`src/rtl/text_memory_loader.sv`:
```
// Text memory loader: unpacks a framed byte stream (SYNC, LEN_LO, LEN_HI, data) into 32-bit LE writes.
// Optional trailing XOR checksum byte when LOADER_CHECKSUM_EN is defined.
module text_memory_loader #(
    parameter int unsigned ADDR_WIDTH    = 8,
    parameter logic [7:0]  SYNC_BYTE     = 8'hA5,
    parameter bit          HOLD_AT_RESET = 1'b0
) (
    input  logic                  clk,
    input  logic                  rst,
    input  logic [7:0]            in_data,
    input  logic                  in_valid,
    output logic                  in_ready,
    output logic                  mem_we,
    output logic [ADDR_WIDTH-1:0] mem_addr,
    output logic [31:0]           mem_wdata,
    output logic                  core_rst,
    output logic                  busy,
    output logic                  done,
    output logic                  error,
    output logic [15:0]           words_loaded
);

    // state  | meaning
    // IDLE   | hunting for SYNC_BYTE, other bytes dropped
    // LEN_LO | expecting low byte of word count
    // LEN_HI | expecting high byte, range-checks the count
    // DATA   | packing data bytes into words
    // CSUM   | expecting XOR checksum byte (checksum build only)
    // FINISH | load complete, releases core
    // ERR    | frame rejected, core stays held
    typedef enum logic [2:0] {IDLE, LEN_LO, LEN_HI, DATA, CSUM, FINISH, ERR} state_t;

    localparam logic [16:0] MEM_WORDS = 17'd1 << ADDR_WIDTH;
`ifdef LOADER_CHECKSUM_EN
    localparam state_t AFTER_DATA = CSUM;
`else
    localparam state_t AFTER_DATA = FINISH;
`endif

    state_t      state, stateNext;
    logic [7:0]  lenLo;
    logic [15:0] len;
    logic [15:0] wordsRecv;
    logic [1:0]  byteCnt;
    logic [23:0] shiftReg;
    logic        accept;
    logic [15:0] lenNew;
    logic        lastWord;
`ifdef LOADER_CHECKSUM_EN
    logic [7:0]  csum;
`endif

    assign accept   = in_valid & in_ready;
    assign lenNew   = {in_data, lenLo};
    assign lastWord = (wordsRecv + 16'd1) == len;

    always_ff @(posedge clk or posedge rst) begin
        if (rst) state <= IDLE;
        else     state <= stateNext;
    end

    always_comb begin
        stateNext = state;
        in_ready  = (state != FINISH) && (state != ERR);
        busy      = (state != IDLE);
        done      = (state == FINISH);
        case (state)
            IDLE:   if (accept && in_data == SYNC_BYTE) stateNext = LEN_LO;
            LEN_LO: if (accept) stateNext = LEN_HI;
            LEN_HI: if (accept) begin
                if (lenNew == 16'd0)                 stateNext = AFTER_DATA;
                else if ({1'b0, lenNew} > MEM_WORDS) stateNext = ERR;
                else                                 stateNext = DATA;
            end
            DATA:   if (accept && byteCnt == 2'd3 && lastWord) stateNext = AFTER_DATA;
`ifdef LOADER_CHECKSUM_EN
            CSUM:   if (accept) stateNext = (in_data == csum) ? FINISH : ERR;
`endif
            FINISH: stateNext = IDLE;
            ERR:    stateNext = IDLE;
            default: stateNext = IDLE;
        endcase
    end

    always_ff @(posedge clk or posedge rst) begin
        if (rst) begin
            mem_we       <= 1'b0;
            mem_addr     <= '0;
            mem_wdata    <= '0;
            core_rst     <= HOLD_AT_RESET;
            error        <= 1'b0;
            words_loaded <= '0;
            lenLo        <= '0;
            len          <= '0;
            wordsRecv    <= '0;
            byteCnt      <= '0;
            shiftReg     <= '0;
`ifdef LOADER_CHECKSUM_EN
            csum         <= '0;
`endif
        end else begin
            mem_we <= 1'b0;
            // Address/count advance after the pulse so mem_addr shows the written word's index.
            if (mem_we) begin
                mem_addr     <= mem_addr + ADDR_WIDTH'(1);
                words_loaded <= words_loaded + 16'd1;
            end
            case (state)
                IDLE: if (accept && in_data == SYNC_BYTE) begin
                    core_rst     <= 1'b1;
                    error        <= 1'b0;
                    words_loaded <= '0;
                    byteCnt      <= '0;
                    mem_addr     <= '0;
                    wordsRecv    <= '0;
`ifdef LOADER_CHECKSUM_EN
                    csum         <= '0;
`endif
                end
                LEN_LO: if (accept) lenLo <= in_data;
                LEN_HI: if (accept) len <= lenNew;
                DATA: if (accept) begin
                    byteCnt <= byteCnt + 2'd1;
`ifdef LOADER_CHECKSUM_EN
                    csum    <= csum ^ in_data;
`endif
                    case (byteCnt)
                        2'd0: shiftReg[7:0]   <= in_data;
                        2'd1: shiftReg[15:8]  <= in_data;
                        2'd2: shiftReg[23:16] <= in_data;
                        default: begin
                            mem_we    <= 1'b1;
                            mem_wdata <= {in_data, shiftReg};
                            wordsRecv <= wordsRecv + 16'd1;
                        end
                    endcase
                end
                FINISH: core_rst <= 1'b0;
                ERR:    error    <= 1'b1;
                default: ;
            endcase
        end
    end

endmodule

```
`config.mk`:
```
export PLATFORM = ihp-sg13g2
export DESIGN_NAME = text_memory_loader
export DESIGN_NICKNAME = d
export VERILOG_FILES = /design/src/rtl/text_memory_loader.sv
export SDC_FILE = /design/constraint.sdc
export NUM_CORES = 1
export LEC_CHECK = 0
export CORE_MARGIN = 25
export CORE_UTILIZATION = 50
export DETAILED_ROUTE_END_ITERATION = 7
export DONT_BUFFER_PORTS = 1
export GPL_TIMING_DRIVEN = 0
export HOLD_SLACK_MARGIN = 0.05
export PLACE_DENSITY = 0.68
export RECOVER_POWER = 100
export SETUP_SLACK_MARGIN = 0.15
export SLEW_MARGIN = 20
export SYNTH_ARGS = -nofsm -noshare
export SYNTH_HDL_FRONTEND = slang
export SYNTH_SLANG_ARGS = --single-unit
```
`constraint.sdc`:
```
create_clock -name clk -period 4.1 [get_ports clk]
set_input_delay 0.205 -clock clk [delete_from_list [all_inputs] [get_ports clk]]
set_output_delay 0.205 -clock clk [all_outputs]
set_load 0.03 [all_outputs]
```
==> impl_metrics.tcl, run 1 <==
set metrics [dict create \
    finalHoldViolCount 0 \
    regToRegEndpoint "mem_wdata[1]" \
    status "finished with violations" \
    instances_no_fill 631 \
    cp.arrival_ps 2670 \
    timing.hold.worst.class "in -> reg" \
    synth_area_per_cell_sq_um 20.6 \
    nets 644 \
    cts_tree "built" \
    grt_pass1_wl_mm 31.6 \
    n_antenna_cell 0 \
    cts.sinks 128 \
    max_freq_mhz 412 \
    violations "fanout limit" \
    cts.htree.levels 5 \
    grt_pass1_vias 4314 \
    required_ps 4350 \
    syn_nets 550 \
    ant_nets 0 \
    crit_fanout 8 \
    dieArea_sq_um 39600 \
    drt-initial-drc-count 275 \
    yosys.cell_types.count 35 \
    rr_worst_depth 12 \
    cts_buffers 49 \
    vias 4212 \
    root_buffer "buf_8" \
    synthCells 539 \
    fin_skew_ps 6.60 \
    gp_congestion 0.506 \
    clk-insertion-delay-late_ps 370 \
    reg2reg_slack_ps 1670 \
    relSlewSlack 0.841 \
    die_height_microns 199 \
    gr-usage-all-layers 0.0714 \
    port_buffers 0 \
    regArea_sq_um 6270 \
    ys_seq_area_frac 0.564 \
    globalRoute.totalOverflow 0 \
    setup-violations-final 0 \
    io_pins 73 \
    worstHoldEndpoint "shiftReg[0]" \
    crit_path_start_kind "flip-flop" \
    rsz0062_at_grt "no" \
    ys_ff_latch 128 \
    post-route-period-util 0.592 \
    holdCritStartpoint "in_data[0]" \
    grt_max_degree 17 \
    worstSetupEndpointType "flip-flop" \
    cellPowerDensity_nw_per_um2 398 \
    clkTransAtPathRegs_ps 20 \
    drc_errors 0 \
    fillers 1068 \
    rows 39 \
    power_leakage_uw 0.667 \
    tns_ps 0 \
    start_util 0.508 \
    fp.dieW_microns 199 \
    max-cap-violations 0 \
    min_path_cells 2 \
    antenna_found_initial 0 \
    mostFrequentLayoutCells "dfrbpq_1, mux2_1, buf_1" \
    fanout_violations 1 \
    vias_per_cell 6.68 \
    placed_cells 581 \
    yosys_warnings 1 \
    finalPower_uw 5110 \
    tightest_slew_ps 399 \
    final_common_cell "dfrbpq_1" \
    reg2reg_from "state[2]" \
    wl_per_cell_microns 32.5 \
    netlist_area_sq_um 11100 \
    fp.coreArea_sq_um 21900 \
    clk_path_buf_depth 3 \
    drv_slew 0 \
    firstDrtPassIters 4 \
    final_layout_size_suffix_gt1_frac 0.116 \
    peakVddDrop_mv 3.68 \
    synthToLayoutAreaGrowth_pct 15.7 \
    routed_wl_mm 20.5 \
    multi_input_area_sq_um 4110 \
    path_class "reg -> reg" \
    cts_resized 0 \
    layout_min_cycle_time_ps 2430 \
    nWellTaps 0 \
    fin_hold_ws_ps 98.7 \
    hpwl_mm 15.2 \
]
## worst max-delay path, stage by stage (launching register included)
cell and delay, ps:
dfrbpq_1 160, dlygate4sd2_1 210, buf_1 140, nor2b_1 190
nand3_1 120, buf_1 140, or2_1 140, buf_1 100
buf_1 150, inv_1 210, buf_1 210, buf_1 310
mux2_1 230
## worst max path at each step
stage | start | to | slack, ps | cells after the start
floorplan | rst | byteCnt[0] | 1500 | 1
global placement | rst | wordsRecv[3] | 800 | 1
detailed placement | in_data[0] | mem_addr[5] | 2120 | 10
CTS | state[2] | mem_wdata[1] | 2110 | 12
global route | state[2] | mem_wdata[4] | 1480 | 12
finish | state[2] | mem_wdata[1] | 1670 | 12
## synthesized netlist by cell type
| cell type | count | share of area |
|---|---|---|
| a21o_1 | 4 | 0.0046 |
| a21oi_1 | 15 | 0.012 |
| a221oi_1 | 3 | 0.0039 |
| a22oi_1 | 2 | 0.0020 |
| and2_1 | 2 | 0.0016 |
| and3_1 | 3 | 0.0034 |
| and4_1 | 5 | 0.0065 |
| buf_1 | 13 | 0.0085 |
| buf_16 | 2 | 0.0082 |
| buf_2 | 20 | 0.016 |
| buf_4 | 6 | 0.0078 |
| buf_8 | 6 | 0.013 |
| dfrbpq_1 | 128 | 0.56 |
| inv_1 | 20 | 0.0098 |
| inv_4 | 1 | 0.00098 |
| mux2_1 | 82 | 0.13 |
| nand2_1 | 31 | 0.020 |
| nand2b_1 | 2 | 0.0016 |
| nand3_1 | 19 | 0.016 |
| nand3b_1 | 8 | 0.0091 |
| nand4_1 | 15 | 0.015 |
| nor2_1 | 42 | 0.027 |
| nor2b_1 | 9 | 0.0073 |
| nor2b_2 | 1 | 0.0011 |
| nor3_1 | 11 | 0.0090 |
| nor3_2 | 4 | 0.0059 |
| nor4_1 | 4 | 0.0039 |
| nor4_2 | 1 | 0.0020 |
| o21ai_1 | 34 | 0.028 |
| or2_1 | 4 | 0.0033 |
| or3_1 | 1 | 0.0011 |
| or3_2 | 1 | 0.0013 |
| or4_1 | 5 | 0.0065 |
| xnor2_1 | 17 | 0.022 |
| xor2_1 | 18 | 0.024 |
## flip-flops by register name, indices dropped and copies added, names as in the netlist
| name | flops |
|---|---|
| shiftReg | 24 |
| mem_addr | 8 |
| core_rst | 1 |
| error | 1 |
| wordsRecv | 16 |
| len | 16 |
| lenLo | 8 |
| byteCnt | 2 |
| mem_we | 1 |
| words_loaded | 16 |
| state | 3 |
| mem_wdata | 32 |
## timing repair
| action | 4_1_cts | 5_1_grt |
|---|---|---|
| hold buffers | 1 | 0 |
| hold endpoints to repair | 1 | 0 |
| setup buffers | 0 | 0 |
## kinds of logic after synthesis
group,Yosys count,synth area share
flip-flops,128,0.564
buffers and inverters,68,0.0643
XOR/XNOR,35,0.0457
AND/OR/NAND/NOR,168,0.142
AO/OA/AOI/OAI,58,0.0504
multiplexers,82,0.134
## final cells by class
cell class,count,area share
inverters,21,0.00889
clock buffers,49,0.117
multi-input cells,343,0.320
plain buffers,47,0.0416
flip-flops and latches,128,0.488
repair buffers,43,0.0250
## layer usage
| layer | up-vias | global-route usage | wire length, microns |
|---|---|---|---|
| Metal2 | 1987 | 0.181 | 11000 |
| Metal5 | - | 0 | 0 |
| Metal1 | 2162 | - | - |
| Metal3 | 63 | 0.112 | 9080 |
| Metal4 | 0 | 0 | 381 |
## metrics by stage
step           worst slack (ps)   util  area, sq um
4_1_cts                    2110  0.592        12900
6_report                   1670  0.588        12900
3_3_place_gp                797  0.508        11100
5_1_grt                    1480  0.588        12900
3_5_place_dp               2120  0.522        11400
2_1_floorplan              1500      -        11100
## where the power goes
part | switching, uW | total (uW) | internal (uW)
registers | 446 | 2790 | 2350
logic | 316 | 719 | 403
clock network | 448 | 1600 | 1150
Power figures use the tool's default switching activity.
==> run 2, diff against run 1 <==
==> constraint.sdc (replaced) <==
create_clock -name clk -period 2.25 [get_ports clk]
set_input_delay 0.1125 -clock clk [delete_from_list [all_inputs] [get_ports clk]]
set_output_delay 0.1125 -clock clk [all_outputs]
set_load 0.03 [all_outputs]
==> run 2 against run 1 <==
Net effect: the flow still finishes with violations (fanout limit); global-route usage barely moved; clock skew hardly changed; worst hold slack improved by 18 ps; sequential share of layout area decreased by 0.55 points; setup slack worse by 1400 ps; wire length increased by 0.12%; clock power grew 83%; critical path depth is the same; sequential power rose by 82%; final area increased by 1.1%; power increased by 82%; sequential cell count is the same.
==> impl_metrics.tcl, run 2 (synthesis gave the netlist of run 1 again) <==
set metrics [dict create \
    clk_path_buf_depth 3 \
    post-route-period-util 0.889 \
    cp.arrival_ps 2240 \
    required_ps 2490 \
    wl_per_cell_microns 32.1 \
    fp.dieW_microns 199 \
    slowest_delay_ps 260 \
    crit_buf_inv 8 \
    fp.coreArea_sq_um 21900 \
    critical_path.cell_chain "buf_4 > buf_1 > nor2b_2 > nand3_1 > buf_1 > or2_1 > buf_1 > buf_1 > inv_4 > buf_1 > buf_1 > mux2_1" \
    nWellTaps 0 \
    max_freq_mhz 500 \
    largest_reg_flops 32 \
    drc_errors 0 \
    cts_setup_buffers 0 \
    instances_no_fill 639 \
    cts.htree.levels 5 \
    fin_skew_ps 7.06 \
    vias_per_cell 6.59 \
    port_buffers 0 \
    path_delay_family "buffers and inverters" \
    grt_pass1_wl_mm 31.7 \
    clk-insertion-delay-late_ps 360 \
    fin_ws_ps 250 \
    vias 4214 \
    rsz0062_at_grt "no" \
    tns_ps 0 \
    violations "fanout limit" \
    regMostFlops "mem_wdata" \
    placed_cells 582 \
    ant_nets 0 \
    clkTransAtPathRegs_ps 20 \
    final_layout_size_suffix_gt1_frac 0.124 \
    cts_buffers 49 \
    tightest_slew_ps 417 \
    antenna_found_initial 0 \
    peakVddDrop_mv 6.65 \
    synthToLayoutAreaGrowth_pct 17.0 \
    layout_min_cycle_time_ps 2000 \
    die_height_microns 199 \
    grt_pass1_vias 4466 \
    root_buffer "buf_8" \
    post-place-ws_ps 280 \
    cts_tree "built" \
    worstSetupEndpointType "flip-flop" \
    power_leakage_uw 0.663 \
    setup-violations-final 0 \
    hpwl_mm 15.1 \
    relSlewSlack 0.834 \
    finalHoldViolCount 0 \
    reg_top3 "mem_wdata x32, shiftReg x24" \
    gp_congestion 0.509 \
    cellPowerDensity_nw_per_um2 718 \
    drv_slew 0 \
    rows 39 \
    grt_max_degree 17 \
    cts.sinks 128 \
    fanout_violations 1 \
    path_class "reg -> reg" \
    gr-usage-all-layers 0.0710 \
    cp_common_cell "buf_1" \
    firstDrtPassIters 4 \
    crit_slowest_cell "buf_1" \
    post-route-util 0.595 \
    start_util 0.508 \
    crit_fanout 8 \
    routed_wl_mm 20.5 \
    max-cap-violations 0 \
    mostFrequentLayoutCells "dfrbpq_1, mux2_1, buf_1" \
    crit_path_start_kind "flip-flop" \
    timing.hold.worst.class "in -> reg" \
    status "finished with violations" \
    globalRoute.totalOverflow 0 \
    n_antenna_cell 0 \
    final_common_cell "dfrbpq_1" \
    nets 652 \
    io_pins 73 \
    drt-initial-drc-count 240 \
    dieArea_sq_um 39600 \
]
[run 2: cell count changes in the layout (fill, tap and decap cells not counted), sizes merged]
| cell | previous run | this run |
|---|---|---|
| dlygate4sd3 | 1 | 8 |
| buf | 137 | 139 |
| dlygate4sd2 | 1 | 0 |
[run 2: what timing repair did]
item,in CTS,in global routing
hold buffers,8,0
resized for setup,0,1
hold endpoints to repair,40,0
endpoints found under the setup margin,0,3
[run 2: per-layer routing]
metal,track usage,wire [microns],up-vias
Metal5,0,0,-
Metal2,0.180,11000,1962
Metal3,0.110,8950,88
Metal4,0.00146,548,0
Metal1,-,-,2164
[run 2: area by class of cell]
type,instances,area (sq um)
flip-flops and latches,128,6270
plain buffers,47,543
clock buffers,49,1500
repair buffers,51,445
multi-input cells,343,4120
inverters,21,120
fillers,1058,8860
[run 2: power breakdown]
group,switching (uW),internal (uW)
registers,809,4280
logic,572,743
clock network,831,2100
[run 2: per-stage QoR]
step	hold WS, ps	power (uW)	instance area, sq um
2_1_floorplan	292	6020	11100
3_3_place_gp	306	6340	11100
3_5_place_dp	307	6430	11400
4_1_cts	91.9	9390	13100
5_1_grt	108	9700	13000
6_report	116	9330	13000
[run 2: final timing paths]
| kind | startpoint | endpoint | slack [ps] | cells after the start |
|---|---|---|---|---|
| max in group asynchronous | rst | core_rst | 1580 | 4 |
| min in group asynchronous | rst | wordsRecv[9] | 130 | 2 |
| max reg2reg | state[2] | mem_wdata[9] | 250 | 12 |
| min reg2reg | shiftReg[4] | shiftReg[4] | 320 | 1 |
| min | in_data[6] | mem_wdata[30] | 120 | 2 |
| max | state[2] | mem_wdata[9] | 250 | 12 |
